<file path="config.mk">
export PLATFORM = ihp-sg13g2
export DESIGN_NAME = pwm_timer
export DESIGN_NICKNAME = d
export VERILOG_FILES = /design/src/rtl/pwm_timer_pkg.sv /design/src/rtl/pwm_timer_channel.sv /design/src/rtl/pwm_timer.sv
export SDC_FILE = /design/constraint.sdc
export NUM_CORES = 1
export LEC_CHECK = 0
export BUFFER_PORTS_ARGS = -buffer_cell sg13g2_buf_2
export CORE_MARGIN = 20
export CORE_UTILIZATION = 50
export CTS_CLUSTER_DIAMETER = 60
export DETAILED_ROUTE_END_ITERATION = 7
export PLACE_DENSITY_LB_ADDON = 0.1
export SKIP_CTS_REPAIR_TIMING = 1
export SYNTH_ARGS = -nofsm -noshare
export SYNTH_HDL_FRONTEND = slang
export SYNTH_SLANG_ARGS = --single-unit
</file>
<file path="constraint.sdc">
create_clock -name clk_i -period 1.8 [get_ports clk_i]
set_input_delay 0.09 -clock clk_i [delete_from_list [all_inputs] [get_ports clk_i]]
set_output_delay 0.09 -clock clk_i [all_outputs]
set_load 0.03 [all_outputs]
</file>
<file path="src/rtl/pwm_timer_pkg.sv">
// Shared constants and types for the PWM/timer peripheral.
package pwm_timer_pkg;

    // CSR byte addresses
    localparam logic [7:0] ADDR_CTRL      = 8'h00;
    localparam logic [7:0] ADDR_CH_EN     = 8'h04;
    localparam logic [7:0] ADDR_PERIOD    = 8'h08;
    localparam logic [7:0] ADDR_POL       = 8'h0C;
    localparam logic [7:0] ADDR_DUTY_BASE = 8'h10;
    localparam logic [7:0] ADDR_CAP_BASE  = 8'h30;
    localparam logic [7:0] ADDR_STATUS    = 8'h50;
    localparam logic [7:0] ADDR_IRQ_EN    = 8'h54;

    // CTRL bit positions
    localparam int CTRL_RUN_BIT      = 0;
    localparam int CTRL_CENTER_BIT   = 1;
    localparam int CTRL_PRESCALE_LSB = 8;

    typedef enum logic {
        DIR_UP   = 1'b0,
        DIR_DOWN = 1'b1
    } dir_e;

endpackage

</file>
<file path="src/rtl/pwm_timer_channel.sv">
// One PWM/capture channel: shadowed duty, compare/polarity output,
// synchronized rising-edge capture of the shared timebase.
module pwm_timer_channel #(
    parameter int COUNTER_WIDTH = 16
) (
    input  logic                     clk_i,
    input  logic                     rst_ni,
    input  logic                     duty_we_i,
    input  logic [COUNTER_WIDTH-1:0] wdata_i,
    input  logic                     load_i,
    input  logic                     ch_en_i,
    input  logic                     pol_i,
    input  logic [COUNTER_WIDTH-1:0] counter_i,
    input  logic                     capture_i,
    output logic [COUNTER_WIDTH-1:0] duty_sh_o,
    output logic [COUNTER_WIDTH-1:0] capture_o,
    output logic                     cap_event_o,
    output logic                     pwm_o
);

    logic [COUNTER_WIDTH-1:0] duty_sh_q, duty_sh_d;
    logic [COUNTER_WIDTH-1:0] duty_act_q, duty_act_d;
    logic [COUNTER_WIDTH-1:0] cap_q, cap_d;
    logic                     sync1_q, sync2_q, prev_q;
    logic                     pwm_q, pwm_d;
    logic                     cap_event;

    assign cap_event   = sync2_q & ~prev_q;
    assign duty_sh_o   = duty_sh_q;
    assign capture_o   = cap_q;
    assign cap_event_o = cap_event;
    assign pwm_o       = pwm_q;

    // Next-state: a write coinciding with a load goes straight to the active duty.
    always_comb begin
        duty_sh_d  = duty_we_i ? wdata_i : duty_sh_q;
        duty_act_d = load_i ? duty_sh_d : duty_act_q;
        cap_d      = cap_event ? counter_i : cap_q;
        pwm_d      = ch_en_i ? ((counter_i < duty_act_q) ^ pol_i) : pol_i;
    end

    // Channel registers, including the 2-flop synchronizer and edge history.
    always_ff @(posedge clk_i or negedge rst_ni) begin
        if (!rst_ni) begin
            duty_sh_q  <= '0;
            duty_act_q <= '0;
            cap_q      <= '0;
            sync1_q    <= 1'b0;
            sync2_q    <= 1'b0;
            prev_q     <= 1'b0;
            pwm_q      <= 1'b0;
        end else begin
            duty_sh_q  <= duty_sh_d;
            duty_act_q <= duty_act_d;
            cap_q      <= cap_d;
            sync1_q    <= capture_i;
            sync2_q    <= sync1_q;
            prev_q     <= sync2_q;
            pwm_q      <= pwm_d;
        end
    end

endmodule

</file>
<file path="src/rtl/pwm_timer.sv">
// Multi-channel PWM/timer: CSR decode, prescaler, up/up-down timebase,
// shadowed period, status flags and interrupt.
//
// dir      | meaning
// DIR_UP   | counter incrementing (edge mode is always up)
// DIR_DOWN | center mode, counting back toward 0 (boundary on reaching 0)
module pwm_timer #(
    parameter int NUM_CHANNELS   = 4,
    parameter int COUNTER_WIDTH  = 16,
    parameter int PRESCALE_WIDTH = 8
) (
    input  logic                    clk_i,
    input  logic                    rst_ni,
    input  logic [7:0]              csr_addr_i,
    input  logic                    csr_we_i,
    input  logic [31:0]             csr_wdata_i,
    output logic [31:0]             csr_rdata_o,
    output logic [NUM_CHANNELS-1:0] pwm_o,
    output logic [NUM_CHANNELS-1:0] pwm_oe_o,
    input  logic [NUM_CHANNELS-1:0] capture_i,
    output logic                    irq_o
);
    import pwm_timer_pkg::*;

    localparam int N  = NUM_CHANNELS;
    localparam int CW = COUNTER_WIDTH;
    localparam int PW = PRESCALE_WIDTH;

    logic          run_q, run_d, center_q, center_d;
    logic [PW-1:0] prescale_q, prescale_d, presc_cnt_q, presc_cnt_d;
    logic [N-1:0]  ch_en_q, ch_en_d, pol_q, pol_d;
    logic [CW-1:0] period_sh_q, period_sh_d, period_act_q, period_act_d;
    logic [CW-1:0] cnt_q, cnt_d;
    dir_e          dir_q, dir_d;
    logic [N:0]    status_q, status_d, irq_en_q, irq_en_d;
    logic [31:0]   rdata_q, rdata_d;

    logic          tick, boundary, shadow_load;
    logic          wr_ctrl, wr_ch_en, wr_period, wr_pol, wr_status, wr_irq_en;
    logic [N-1:0]  duty_we, cap_event;
    logic [CW-1:0] duty_sh [N];
    logic [CW-1:0] cap_val [N];
    logic          unused_wdata;

    assign wr_ctrl     = csr_we_i && (csr_addr_i == ADDR_CTRL);
    assign wr_ch_en    = csr_we_i && (csr_addr_i == ADDR_CH_EN);
    assign wr_period   = csr_we_i && (csr_addr_i == ADDR_PERIOD);
    assign wr_pol      = csr_we_i && (csr_addr_i == ADDR_POL);
    assign wr_status   = csr_we_i && (csr_addr_i == ADDR_STATUS);
    assign wr_irq_en   = csr_we_i && (csr_addr_i == ADDR_IRQ_EN);
    assign shadow_load = boundary || !run_q;
    assign unused_wdata = ^csr_wdata_i;

    assign csr_rdata_o = rdata_q;
    assign pwm_oe_o    = ch_en_q;
    assign irq_o       = |(status_q & irq_en_q);

    for (genvar g = 0; g < N; g++) begin : g_ch
        assign duty_we[g] = csr_we_i && (csr_addr_i == ADDR_DUTY_BASE + 8'(4 * g));
        pwm_timer_channel #(.COUNTER_WIDTH(CW)) u_ch (
            .clk_i       (clk_i),
            .rst_ni      (rst_ni),
            .duty_we_i   (duty_we[g]),
            .wdata_i     (csr_wdata_i[CW-1:0]),
            .load_i      (shadow_load),
            .ch_en_i     (ch_en_q[g]),
            .pol_i       (pol_q[g]),
            .counter_i   (cnt_q),
            .capture_i   (capture_i[g]),
            .duty_sh_o   (duty_sh[g]),
            .capture_o   (cap_val[g]),
            .cap_event_o (cap_event[g]),
            .pwm_o       (pwm_o[g])
        );
    end

    // Prescaler and counter/direction next state; a shrunken PRESCALE still ticks.
    always_comb begin
        presc_cnt_d = presc_cnt_q;
        cnt_d       = cnt_q;
        dir_d       = dir_q;
        boundary    = 1'b0;
        tick        = run_q && (presc_cnt_q >= prescale_q);
        if (run_q) begin
            presc_cnt_d = tick ? '0 : presc_cnt_q + 1'b1;
        end
        if (tick) begin
            if (!center_q) begin
                dir_d = DIR_UP;
                if (cnt_q >= period_act_q) begin
                    cnt_d    = '0;
                    boundary = 1'b1;
                end else begin
                    cnt_d = cnt_q + 1'b1;
                end
            end else if (period_act_q == '0) begin
                cnt_d    = '0;
                dir_d    = DIR_UP;
                boundary = 1'b1;
            end else if (dir_q == DIR_UP && cnt_q < period_act_q) begin
                cnt_d = cnt_q + 1'b1;
            end else if (cnt_q <= CW'(1)) begin
                cnt_d    = '0;
                dir_d    = DIR_UP;
                boundary = 1'b1;
            end else begin
                cnt_d = cnt_q - 1'b1;
                dir_d = DIR_DOWN;
            end
        end
    end

    // CSR register writes, period shadowing and status set-over-clear.
    always_comb begin
        run_d        = wr_ctrl ? csr_wdata_i[CTRL_RUN_BIT] : run_q;
        center_d     = wr_ctrl ? csr_wdata_i[CTRL_CENTER_BIT] : center_q;
        prescale_d   = wr_ctrl ? csr_wdata_i[CTRL_PRESCALE_LSB +: PW] : prescale_q;
        ch_en_d      = wr_ch_en ? csr_wdata_i[N-1:0] : ch_en_q;
        pol_d        = wr_pol ? csr_wdata_i[N-1:0] : pol_q;
        irq_en_d     = wr_irq_en ? csr_wdata_i[N:0] : irq_en_q;
        period_sh_d  = wr_period ? csr_wdata_i[CW-1:0] : period_sh_q;
        period_act_d = shadow_load ? period_sh_d : period_act_q;
        status_d     = wr_status ? (status_q & ~csr_wdata_i[N:0]) : status_q;
        status_d     = status_d | {boundary, cap_event};
    end

    // Read mux, registered into csr_rdata_o.
    always_comb begin
        rdata_d = '0;
        unique case (csr_addr_i)
            ADDR_CTRL: begin
                rdata_d[CTRL_RUN_BIT]                = run_q;
                rdata_d[CTRL_CENTER_BIT]             = center_q;
                rdata_d[CTRL_PRESCALE_LSB +: PW]     = prescale_q;
            end
            ADDR_CH_EN:  rdata_d = 32'(ch_en_q);
            ADDR_PERIOD: rdata_d = 32'(period_sh_q);
            ADDR_POL:    rdata_d = 32'(pol_q);
            ADDR_STATUS: rdata_d = 32'(status_q);
            ADDR_IRQ_EN: rdata_d = 32'(irq_en_q);
            default: begin
                for (int i = 0; i < N; i++) begin
                    if (csr_addr_i == ADDR_DUTY_BASE + 8'(4 * i)) rdata_d = 32'(duty_sh[i]);
                    if (csr_addr_i == ADDR_CAP_BASE + 8'(4 * i))  rdata_d = 32'(cap_val[i]);
                end
            end
        endcase
    end

    // Top-level state registers.
    always_ff @(posedge clk_i or negedge rst_ni) begin
        if (!rst_ni) begin
            run_q        <= 1'b0;
            center_q     <= 1'b0;
            prescale_q   <= '0;
            presc_cnt_q  <= '0;
            ch_en_q      <= '0;
            pol_q        <= '0;
            period_sh_q  <= '0;
            period_act_q <= '0;
            cnt_q        <= '0;
            dir_q        <= DIR_UP;
            status_q     <= '0;
            irq_en_q     <= '0;
            rdata_q      <= '0;
        end else begin
            run_q        <= run_d;
            center_q     <= center_d;
            prescale_q   <= prescale_d;
            presc_cnt_q  <= presc_cnt_d;
            ch_en_q      <= ch_en_d;
            pol_q        <= pol_d;
            period_sh_q  <= period_sh_d;
            period_act_q <= period_act_d;
            cnt_q        <= cnt_d;
            dir_q        <= dir_d;
            status_q     <= status_d;
            irq_en_q     <= irq_en_d;
            rdata_q      <= rdata_d;
        end
    end

endmodule

</file>
==> metrics, run 1 <==
max-fanout violation count 0; global-route wire length before repair 87.5 mm; worst skew pair latency 0.32 ns; Tap Cells 0; largest net degree at the start of global routing 9; First-pass DRT Iterations 5; Syn. warnings 1; core box area 0.0526 mm²; Layout area overhead 16.0%; antenna violations before repair 0; Worst Setup Start Kind flop; Fmax 0.585 GHz; fin crit period 1.71 ns; Via density 6.98; Syn Inst Count 1318; period utilization 95.0%; die height 272 µm; synth cell count leaders dfrbpq_1 (309), mux2_1 (248), a22oi_1 (104); Hold Path Class in2reg; Cell Area, Synth 0.0269 mm²; R2R depth 12; status finished clean; wl on Metal2 29.3 mm; max_slew headroom 80.0%; FP Rows 60; Crit Path Category reg2reg; LEAKAGE 1.56 µW; Root Driver buf_8; Post-Layout Cell Count 1590; mean post-synth cell area 20.4 µm²; DP Wirelength 45.9 mm; Reg-to-Reg End g_ch[3].u_ch.duty_act_q[5]$_DFFE_PN0P_; worst hold margin 0.0303 ns; Synth Register Bits 309; Worst R2R Setup Slack 0.09 ns; CP Capture Type flop; final net count 1619; CP required 2.00 ns; Synth area leader dfrbpq_1; wire length on Metal4 2.08 mm; drt first-iter violations 588; clock-pin transition on the worst setup and hold timing paths 0.03 ns; ranking of synthesized cells by area dfrbpq_1 (56%), mux2_1 (17%), a22oi_1 (4.2%); clock skew 0.00576 ns; most common cell in the synthesized netlist dfrbpq_1; maximum clock insertion buffer count 3; Vias 11100; drt drc 0; die area 0.0740 mm²; Cells after DPL 1486; setup violators final 0; Worst EP arrival 1.91 ns; Routed Wire Length 59.6 mm; Reg2Reg Launch Point period_act_q[14]$_DFFE_PN0P_; PwrDens 569 mW/mm²; CTS sink cnt 309; Clk network pwr share 36.8%; htree depth 3; # diodes 0; Routed Antenna Nets 0; Metal3 routed WL 28.2 mm; Pint 14700 µW; Final Hold Vio Count 0; Worst Tran Pin Value 0.501 ns; drt wl/cell 37.5 µm; GRT overflow 0; fraction of layout cells with a size suffix above 1 13.3%; cells along the critical path xnor2_1 > nand4_1 > nand3b_1 > a21oi_2 > a21oi_2 > nand2_2 > nand2_2 > o21ai_1 > buf_2 > buf_8 > buf_4 > mux2_1; slowest CP cell dfrbpq_1; Initial Utilization 51.2%; Die Width 272 µm; CTS tree done; area fraction of the dominant cell type after synthesis 56.2%; unique cell type count in the Yosys netlist 36; Most used DFF post-synth dfrbpq_1; sequential group share of total power 55.7%; RD Place Congestion 0.492; gr usage total 10.4%; Port Buf Inserts 55; Logic pwr share 7.5%; unrepaired setup endpoints after global routing true; MaxCap Viol Count 0; Sw Ratio 17.4%; Slew Limit Fails 0; I/O pin count 88; worst ir drop on vdd 9320 µV; crit-path max cell delay 0.22 ns; Psw 3100 µW; vias in the first global route 11500; Num CTS Buffers 52; Critical Path Source period_act_q[14]$_DFFE_PN0P_; crit path capture g_ch[3].u_ch.duty_act_q[5]$_DFFE_PN0P_; post-synthesis sequential area ratio 56.2%; maximum fanout along the worst path 8
cell usage in the layout (no fill, tap or decap), drive strengths merged, types with 9 or more instances in the layout:
| cell type | synthesis | layout |
|---|---|---|
| a221oi | 21 | 21 |
| a22oi | 104 | 104 |
| nand2b | 41 | 41 |
| inv | 47 | 60 |
| tielo | 1 | 16 |
| nor2 | 60 | 60 |
| nand2 | 71 | 71 |
| xor2 | 10 | 10 |
| nor2b | 32 | 32 |
| o21ai | 73 | 73 |
| nor4 | 17 | 17 |
| nand3 | 25 | 25 |
| nand4 | 27 | 27 |
| dlygate4sd3 | 0 | 16 |
| dfrbpq | 309 | 309 |
| and2 | 16 | 16 |
| mux2 | 248 | 248 |
| xnor2 | 9 | 9 |
| a21o | 13 | 13 |
| buf | 116 | 344 |
| a21oi | 40 | 40 |
| nor3 | 17 | 17 |
layout make-up:
type | count | area (µm²)
repair buffers | 301 | 2710
fillers | 2572 | 21300
clock inverters | 13 | 94.3
inverters | 47 | 263
tie cells | 16 | 116
multi-input cells | 845 | 10500
flip-flops and latches | 309 | 15200
clock buffers | 59 | 2460
per-stage QoR:
| step | utilization [%] | TNS (ns) | setup WS (ns) | power [µW] | area [µm²] |
|---|---|---|---|---|---|
| detailed placement | 53.6 | -0.00933 | -0.00512 | 11200 | 28200 |
| finish | 59.5 | 0 | 0.0892 | 17800 | 31300 |
| global placement | 53.6 | 0 | 0.0129 | 11200 | 28200 |
| CTS | 58.5 | -0.0322 | -0.0196 | 17700 | 30700 |
| floorplan | - | 0 | 0.257 | 10700 | 27000 |
| global route | 59.5 | -0.0674 | -0.0218 | 18200 | 31300 |
sequential cells by signal, summed over array words and instances, names as in the netlist, 4 cells and up:
signal                cells
g_ch.u_ch.capture_o      64
g_ch.u_ch.duty_act_q     64
g_ch.u_ch.duty_sh_o      64
cnt_q                    16
csr_rdata_o              16
period_act_q             16
period_sh_q              16
presc_cnt_q               8
prescale_q                8
irq_en_q                  5
status_q                  5
g_ch.u_ch.prev_q          4
g_ch.u_ch.pwm_o           4
g_ch.u_ch.sync1_q         4
g_ch.u_ch.sync2_q         4
pol_q                     4
pwm_oe_o                  4
logic make-up (layout without fill, tap and decap cells):
group	count (synthesis)	count (layout)	synth area share [%]
xor+xnor	19	19	1.02
buf+inv	163	420	5.28
compound gates	251	251	9.78
other cells	1	16	0.0269
flops	309	309	56.2
simple gates	327	327	11.0
mux	248	248	16.7
worst max-delay path, delay by kind of cell (launching register included):
family | cells | cell delay, ns
buf+inv | 3 | 0.34
mux | 1 | 0.16
simple gates | 4 | 0.44
flops | 1 | 0.22
compound gates | 3 | 0.32
xor+xnor | 1 | 0.11
how the worst min path moves through the flow:
stage / startpoint / end / slack (ns) / cells past startpoint
2_1_floorplan: capture_i[0] / g_ch[0].u_ch.sync1_q$_DFF_PN0_ / 0.12 / 0
5_1_grt: csr_wdata_i[4] / irq_en_q[4]$_DFFE_PN0P_ / 0.0009 / 2
6_report: csr_wdata_i[5] / g_ch[0].u_ch.duty_sh_o[5]$_DFF_PN0_ / 0.03 / 2
4_1_cts: capture_i[3] / g_ch[3].u_ch.sync1_q$_DFF_PN0_ / -0.17 / 1
3_3_place_gp: capture_i[3] / g_ch[3].u_ch.sync1_q$_DFF_PN0_ / 0.18 / 1
3_5_place_dp: capture_i[0] / g_ch[0].u_ch.sync1_q$_DFF_PN0_ / 0.18 / 1
per-layer routing:
layer,track usage (%),part of all wire [%],up-vias
Metal5,0,0.025,-
Metal4,0.450,3.5,2
Metal3,17.9,47,267
Metal2,24.1,49,5350
Metal1,-,-,5475
power groups by stage:
stage | clock network, µW | registers, µW | logic, µW
finish | 6550 | 9910 | 1330
global route | 6830 | 9930 | 1460
CTS | 6560 | 9900 | 1240
detailed placement | 0 | 9970 | 1230
global placement | 0 | 9970 | 1220
floorplan | 0 | 9890 | 841
No activity file was read; power rests on OpenSTA's default activity.
==> run 2: changes to the inputs <==
--- a/config.mk
+++ b/config.mk
@@ -6,6 +6,7 @@
 export NUM_CORES = 1
 export LEC_CHECK = 0
 export BUFFER_PORTS_ARGS = -buffer_cell sg13g2_buf_2
+export CORE_ASPECT_RATIO = 0.9
 export CORE_MARGIN = 20
 export CORE_UTILIZATION = 50
 export CTS_CLUSTER_DIAMETER = 60
==> run 2 against run 1 <==
The run now ends with negative setup slack unresolved. Clock power is 0.6% higher. Count of clock-buffer cells in the layout is 1 higher. Sequential power hardly changed. Worst setup slack worse by 0.10 ns. Sequential share of layout area is 0.26 points lower. Routed wire length is 0.51% higher. Utilization is 0.27 points higher.
==> metrics, run 2 (synthesis gave the netlist of run 1 again) <==
status finished, violations left; failing checks negative setup slack; Vias 11100 (-0.19%); drt first-iter violations 669 (+14%); # diodes 0 (unchanged); clock-pin transition on the worst setup and hold timing paths 0.03 ns (about the same); CTS tree done; antenna violations before repair 0 (unchanged); CP bufs+invs 3 (unchanged); Routed Antenna Nets 0 (unchanged); I/O pin count 88 (unchanged); Num CTS Buffers 51 (-1.9%); Worst R2R Setup Slack -0.01 ns (-0.10 ns); hold endpoint prescale_q[7]$_DFFE_PN0P_; Hold Path Class in2reg; CP required 2.00 ns (about the same); DP Wirelength 45.9 mm (about the same); RD Place Congestion 0.501 (+1.8%); slowest CP cell a221oi_1; Fmax 0.552 GHz (-5.6%); period utilization 101% (+5.6 points); Routed Wire Length 59.9 mm (+0.51%); Hold Path Origin csr_wdata_i[15]; First-pass DRT Iterations 5 (unchanged); Root Driver buf_8; Port Buf Inserts 55 (unchanged); Hold Path Stages 2 (unchanged); global-route wire length before repair 87.8 mm (+0.27%); MaxCap Viol Count 0 (unchanged); Via density 6.96 (-0.19%); largest net degree at the start of global routing 9 (unchanged); core box area 0.0526 mm² (+0.11%); wl on Metal2 28.7 mm (-2.3%); crit-path max cell delay 0.28 ns (+0.06 ns); vias in the first global route 11500 (-0.035%); maximum clock insertion buffer count 3 (unchanged); gr usage total 10.4% (-0.062 points); die area 0.0741 mm² (about the same); fin crit period 1.81 ns (+0.101 ns); Worst path top cell family by delay compound AO/OA/AOI/OAI gates; Worst Setup Start Kind flop; Tap Cells 0 (unchanged); Reg-to-Reg End cnt_q[3]$_DFFE_PN0P_; utilization after layout 59.7% (+0.27 points); commonest non-fill, non-tap cell in the layout dfrbpq_1; drt wl/cell 37.7 µm (+0.51%); clock skew 0.00844 ns (+0.00268 ns); Layout area overhead 16.7%; Crit Path Category reg2reg; unrepaired setup endpoints after global routing true; Metal3 routed WL 29.8 mm (+5.5%); commonest non-fill, non-tap cells in the layout dfrbpq_1 (298), mux2_1 (248), buf_1 (182); final net count 1623 (+0.25%); htree depth 3 (unchanged); maximum fanout along the worst path 7 (-1); FP Rows 57 (-5.0%); R2R depth 11 (-1); PwrDens 569 mW/mm² (about the same); drt drc 0 (unchanged); setup violators final 2 (+2); fraction of layout cells with a size suffix above 1 13.2% (-0.063 points); worst slack at placement -0.0889 ns (-0.0838 ns); max-fanout violation count 0 (unchanged); fin worst setup slack -0.0119 ns (-0.101 ns); wire length on Metal4 1.51 mm (-27%); Worst Tran Pin Value 0.427 ns (-0.0735 ns); CP Capture Type flop; max_slew headroom 83.0% (+2.9 points); cells along the critical path buf_1 > nand2b_1 > o21ai_1 > a221oi_1 > o21ai_1 > a221oi_1 > buf_2 > buf_2 > nand3_1 > a21oi_1 > mux2_1; CTS sink cnt 309 (unchanged); Slew Limit Fails 0 (unchanged); DR top layer Metal5; Worst EP arrival 2.01 ns (+0.10 ns); Final Hold Vio Count 0 (unchanged); die height 260 µm (-4.4%); worst skew pair latency 0.32 ns (about the same); Initial Utilization 51.2% (-0.058 points); Reg2Reg Launch Point period_act_q[8]$_DFFE_PN0P_; Die Width 285 µm (+4.6%); LEAKAGE 1.56 µW (about the same); Setup Total Neg Slack -0.0210 ns (-0.0210 ns); GRT overflow 0 (unchanged); worst ir drop on vdd 22800 µV (+150%)
run 2: changes by cell type in the layout (fill, tap and decap cells not counted), moves of 3 or more:
cell and delta:
buf_2 -4, buf_8 +4, inv_2 -4, buf_1 +3, buf_16 +3
run 2: worst max-delay path by stage:
stage                                     start                                     end  cells after the start
floorplan                 cnt_q[14]$_DFFE_PN0P_  g_ch[2].u_ch.duty_act_q[6]$_DFFE_PN0P_                     12
global placement    period_act_q[8]$_DFFE_PN0P_                    cnt_q[3]$_DFFE_PN0P_                     11
detailed placement  period_act_q[8]$_DFFE_PN0P_                    cnt_q[3]$_DFFE_PN0P_                     11
CTS                 period_act_q[8]$_DFFE_PN0P_                    cnt_q[4]$_DFFE_PN0P_                     12
global route        period_act_q[8]$_DFFE_PN0P_                    cnt_q[6]$_DFFE_PN0P_                     11
finish              period_act_q[8]$_DFFE_PN0P_                    cnt_q[3]$_DFFE_PN0P_                     11
run 2: routing by layer:
metal   up-vias  track usage (%)
Metal5        -                0
Metal4        2            0.116
Metal3      270             18.7
Metal2     5320             23.1
Metal1     5481                -
run 2: area by class of cell:
cell class | count | area [µm²]
Inverter | 47 | 265
Clock buffer | 60 | 2500
Tie cell | 16 | 116
Multi-Input combinational cell | 845 | 10500
Sequential cell | 309 | 15200
Fill cell | 2563 | 21200
Timing Repair Buffer | 306 | 2880
Clock inverter | 7 | 47.2
run 2: report_power, final:
group          total [µW]  internal, µW  switching [µW]
Clock                6590          4430            2150
Combinational        1400           626             769
Sequential           9900          9720             180
run 2: through the flow:
| stage | instances | power [µW] | hold slack (ns) | instance area (µm²) |
|---|---|---|---|---|
| after floorplan | 1333 | 10700 | 0.122 | 27000 |
| after global placement | 1487 | 11200 | 0.181 | 28300 |
| after detailed placement | 1487 | 11200 | 0.181 | 28300 |
| after CTS | 1554 | 17800 | -0.186 | 30800 |
| after global routing | 1590 | 18300 | 0.00430 | 31400 |
| final | 1590 | 17900 | 0.0396 | 31400 |
==> run 3: changes to the inputs <==
--- a/config.mk
+++ b/config.mk
@@ -12,7 +12,6 @@
 export CTS_CLUSTER_DIAMETER = 60
 export DETAILED_ROUTE_END_ITERATION = 7
 export PLACE_DENSITY_LB_ADDON = 0.1
-export SKIP_CTS_REPAIR_TIMING = 1
 export SYNTH_ARGS = -nofsm -noshare
 export SYNTH_HDL_FRONTEND = slang
 export SYNTH_SLANG_ARGS = --single-unit
==> run 3 against run 2 <==
The flow now finishes without violations. Via count increased by 0.35%. First-iteration DRC count decreased by 2.2%. Clock skew increased by 0.0013 ns.
==> metrics, run 3 (synthesis gave the netlist of run 1 again) <==
status finished clean; Initial Utilization 51.2% (unchanged); cells along the critical path buf_1 > nand2b_1 > o21ai_1 > a221oi_1 > o21ai_1 > a221oi_1 > buf_2 > buf_1 > nand3_1 > a21oi_1 > mux2_1; RD Place Congestion 0.501 (unchanged); CP required 2.00 ns (about the same); maximum clock insertion buffer count 3 (unchanged); fin crit period 1.77 ns (-0.0452 ns); Hold Path Stages 2 (unchanged); CTS tree done; Worst EP arrival 1.97 ns (-0.04 ns); Final Hold Vio Count 0 (unchanged); utilization after layout 60.0% (+0.26 points); Setup Total Neg Slack 0 ns (+0.0210 ns); Slew Limit Fails 0 (unchanged); Fill cells 2558 (-0.20%); MaxCap Viol Count 0 (unchanged); global-route wire length before repair 88.1 mm (+0.45%); unrepaired setup endpoints after global routing true; Layout area overhead 17.2%; Die Width 285 µm (unchanged); area post-placement 0.0283 mm² (unchanged); sequential group share of total power 55.3% (about the same); LEAKAGE 1.56 µW (-0.41%); core box area 0.0526 mm² (unchanged); crit-path max cell delay 0.27 ns (about the same); Fmax 0.566 GHz (+2.6%); Port Buf Inserts 55 (unchanged); setup violators final 0 (-2); Root Driver buf_8; R2R depth 11 (unchanged); final net count 1631 (+0.49%); Clk network pwr share 36.8% (about the same); DP Wirelength 45.9 mm (unchanged); WP depth 11 (unchanged); drt first-iter violations 654 (-2.2%); worst ir drop on vdd 24800 µV (+8.5%); antenna violations before repair 0 (unchanged); gr usage total 10.4% (+0.033 points); CP bufs+invs 3 (unchanged); I/O pin count 88 (unchanged); Routed Wire Length 60.0 mm (+0.16%); GRT overflow 0 (unchanged); clock-pin transition on the worst setup and hold timing paths 0.03 ns (about the same); Worst Tran Pin Value 0.427 ns (-0.000225 ns); worst skew pair latency 0.32 ns (about the same); Psw 3090 µW (-0.18%); vias in the first global route 11500 (+0.71%); Pwr Total 17900 µW (about the same); Vias 11100 (+0.35%); die area 0.0741 mm² (unchanged); CTS sink cnt 309 (unchanged); Tap Cells 0 (unchanged); Via density 6.95 (-0.15%); largest net degree at the start of global routing 9 (unchanged); commonest non-fill, non-tap cell in the layout dfrbpq_1; Worst Setup Start Kind flop; fraction of layout cells with a size suffix above 1 13.1% (-0.13 points); clock skew 0.00972 ns (+0.00127 ns); Sw Ratio 17.3% (-0.038 points); Routed Antenna Nets 0 (unchanged); Crit Path Category reg2reg; # diodes 0 (unchanged); Logic pwr share 7.9% (about the same); final cell area excluding filler cells 0.0316 mm² (+0.43%); commonest non-fill, non-tap cells in the layout dfrbpq_1 (299), mux2_1 (248), buf_1 (190); Num CTS Buffers 51 (unchanged); htree depth 3 (unchanged); First-pass DRT Iterations 4 (-1); Worst path top cell family by delay compound AO/OA/AOI/OAI gates; slowest CP cell a221oi_1; PwrDens 567 mW/mm² (-0.39%); max_slew headroom 83.0% (about the same); maximum fanout along the worst path 5 (-2); max-fanout violation count 0 (unchanged); FP Rows 57 (unchanged); die height 260 µm (unchanged); Hold Path Class in2reg; drt wl/cell 37.6 µm (-0.34%); Pint 14800 µW (about the same); period utilization 98.2% (-2.5 points); CP Capture Type flop; drt drc 0 (unchanged)
[run 3: worst register-to-register path, stage delays in order (launching register included)]
cell      delay (ns)
dfrbpq_2        0.19
buf_1           0.08
nand2b_1        0.08
o21ai_1         0.09
a221oi_1        0.24
o21ai_1         0.16
a221oi_1        0.27
buf_2           0.17
buf_1           0.09
nand3_1         0.08
a21oi_1         0.09
mux2_1          0.11
[run 3: final timing paths]
| kind | startpoint | end | slack (ns) |
|---|---|---|---|
| max | period_act_q[8]$_DFFE_PN0P_ | cnt_q[3]$_DFFE_PN0P_ | 0.03 |
| min | csr_wdata_i[15] | prescale_q[7]$_DFFE_PN0P_ | 0.04 |
| min in group asynchronous | rst_ni | g_ch[1].u_ch.duty_act_q[2]$_DFFE_PN0P_ | 0.06 |
| min reg2reg | g_ch[2].u_ch.sync1_q$_DFF_PN0_ | g_ch[2].u_ch.sync2_q$_DFF_PN0_ | 0.19 |
| max reg2reg | period_act_q[8]$_DFFE_PN0P_ | cnt_q[3]$_DFFE_PN0P_ | 0.03 |
| max in group asynchronous | rst_ni | g_ch[3].u_ch.capture_o[7]$_DFFE_PN0P_ | 1.03 |
[run 3: cell type report]
cell class	instances	area, µm²	area share (%)
inverter	47	263	0.833
tie	16	116	0.368
timing repair buffer	314	3010	9.55
sequential	309	15200	48.0
multi-input combinational	845	10500	33.2
clock inverter	7	47.2	0.149
clock buffer	60	2500	7.93
[run 3: stage by stage]
stage / setup slack, ns / instances / hold slack (ns)
2_1_floorplan: 0.257 / 1333 / 0.122
3_3_place_gp: -0.0789 / 1487 / 0.181
3_5_place_dp: -0.0889 / 1487 / 0.181
4_1_cts: 0.00802 / 1576 / 0.000986
5_1_grt: -0.106 / 1598 / 0.00383
6_report: 0.0333 / 1598 / 0.0441
[run 3: per-layer routing]
layer / vias up / GRT usage, % / share of wire [%] / wire, µm
Metal5: - / 0 / 0.020 / 12
Metal4: 3 / 0.116 / 2.8 / 1670
Metal3: 270 / 18.7 / 50 / 29700
Metal2: 5331 / 23.2 / 48 / 28600
Metal1: 5508 / - / - / -
[run 3: repair_timing]
| action | 4_1_cts | 5_1_grt |
|---|---|---|
| hold buffers | 18 | 0 |
| setup buffers | 4 | 23 |
| gates resized for setup | 6 | 40 |
| hold endpoints to repair | 37 | 0 |
| pin swaps | 5 | 23 |
| endpoints found under the setup margin | 41 | 84 |
[run 3: power groups by stage]
stage	Sequential, µW	Combinational, µW	Clock [µW]
final	9900	1410	6580
after global routing	9930	1530	6820
after CTS	9900	1330	6600
after detailed placement	9970	1280	0
after global placement	9970	1250	0
after floorplan	9890	841	0
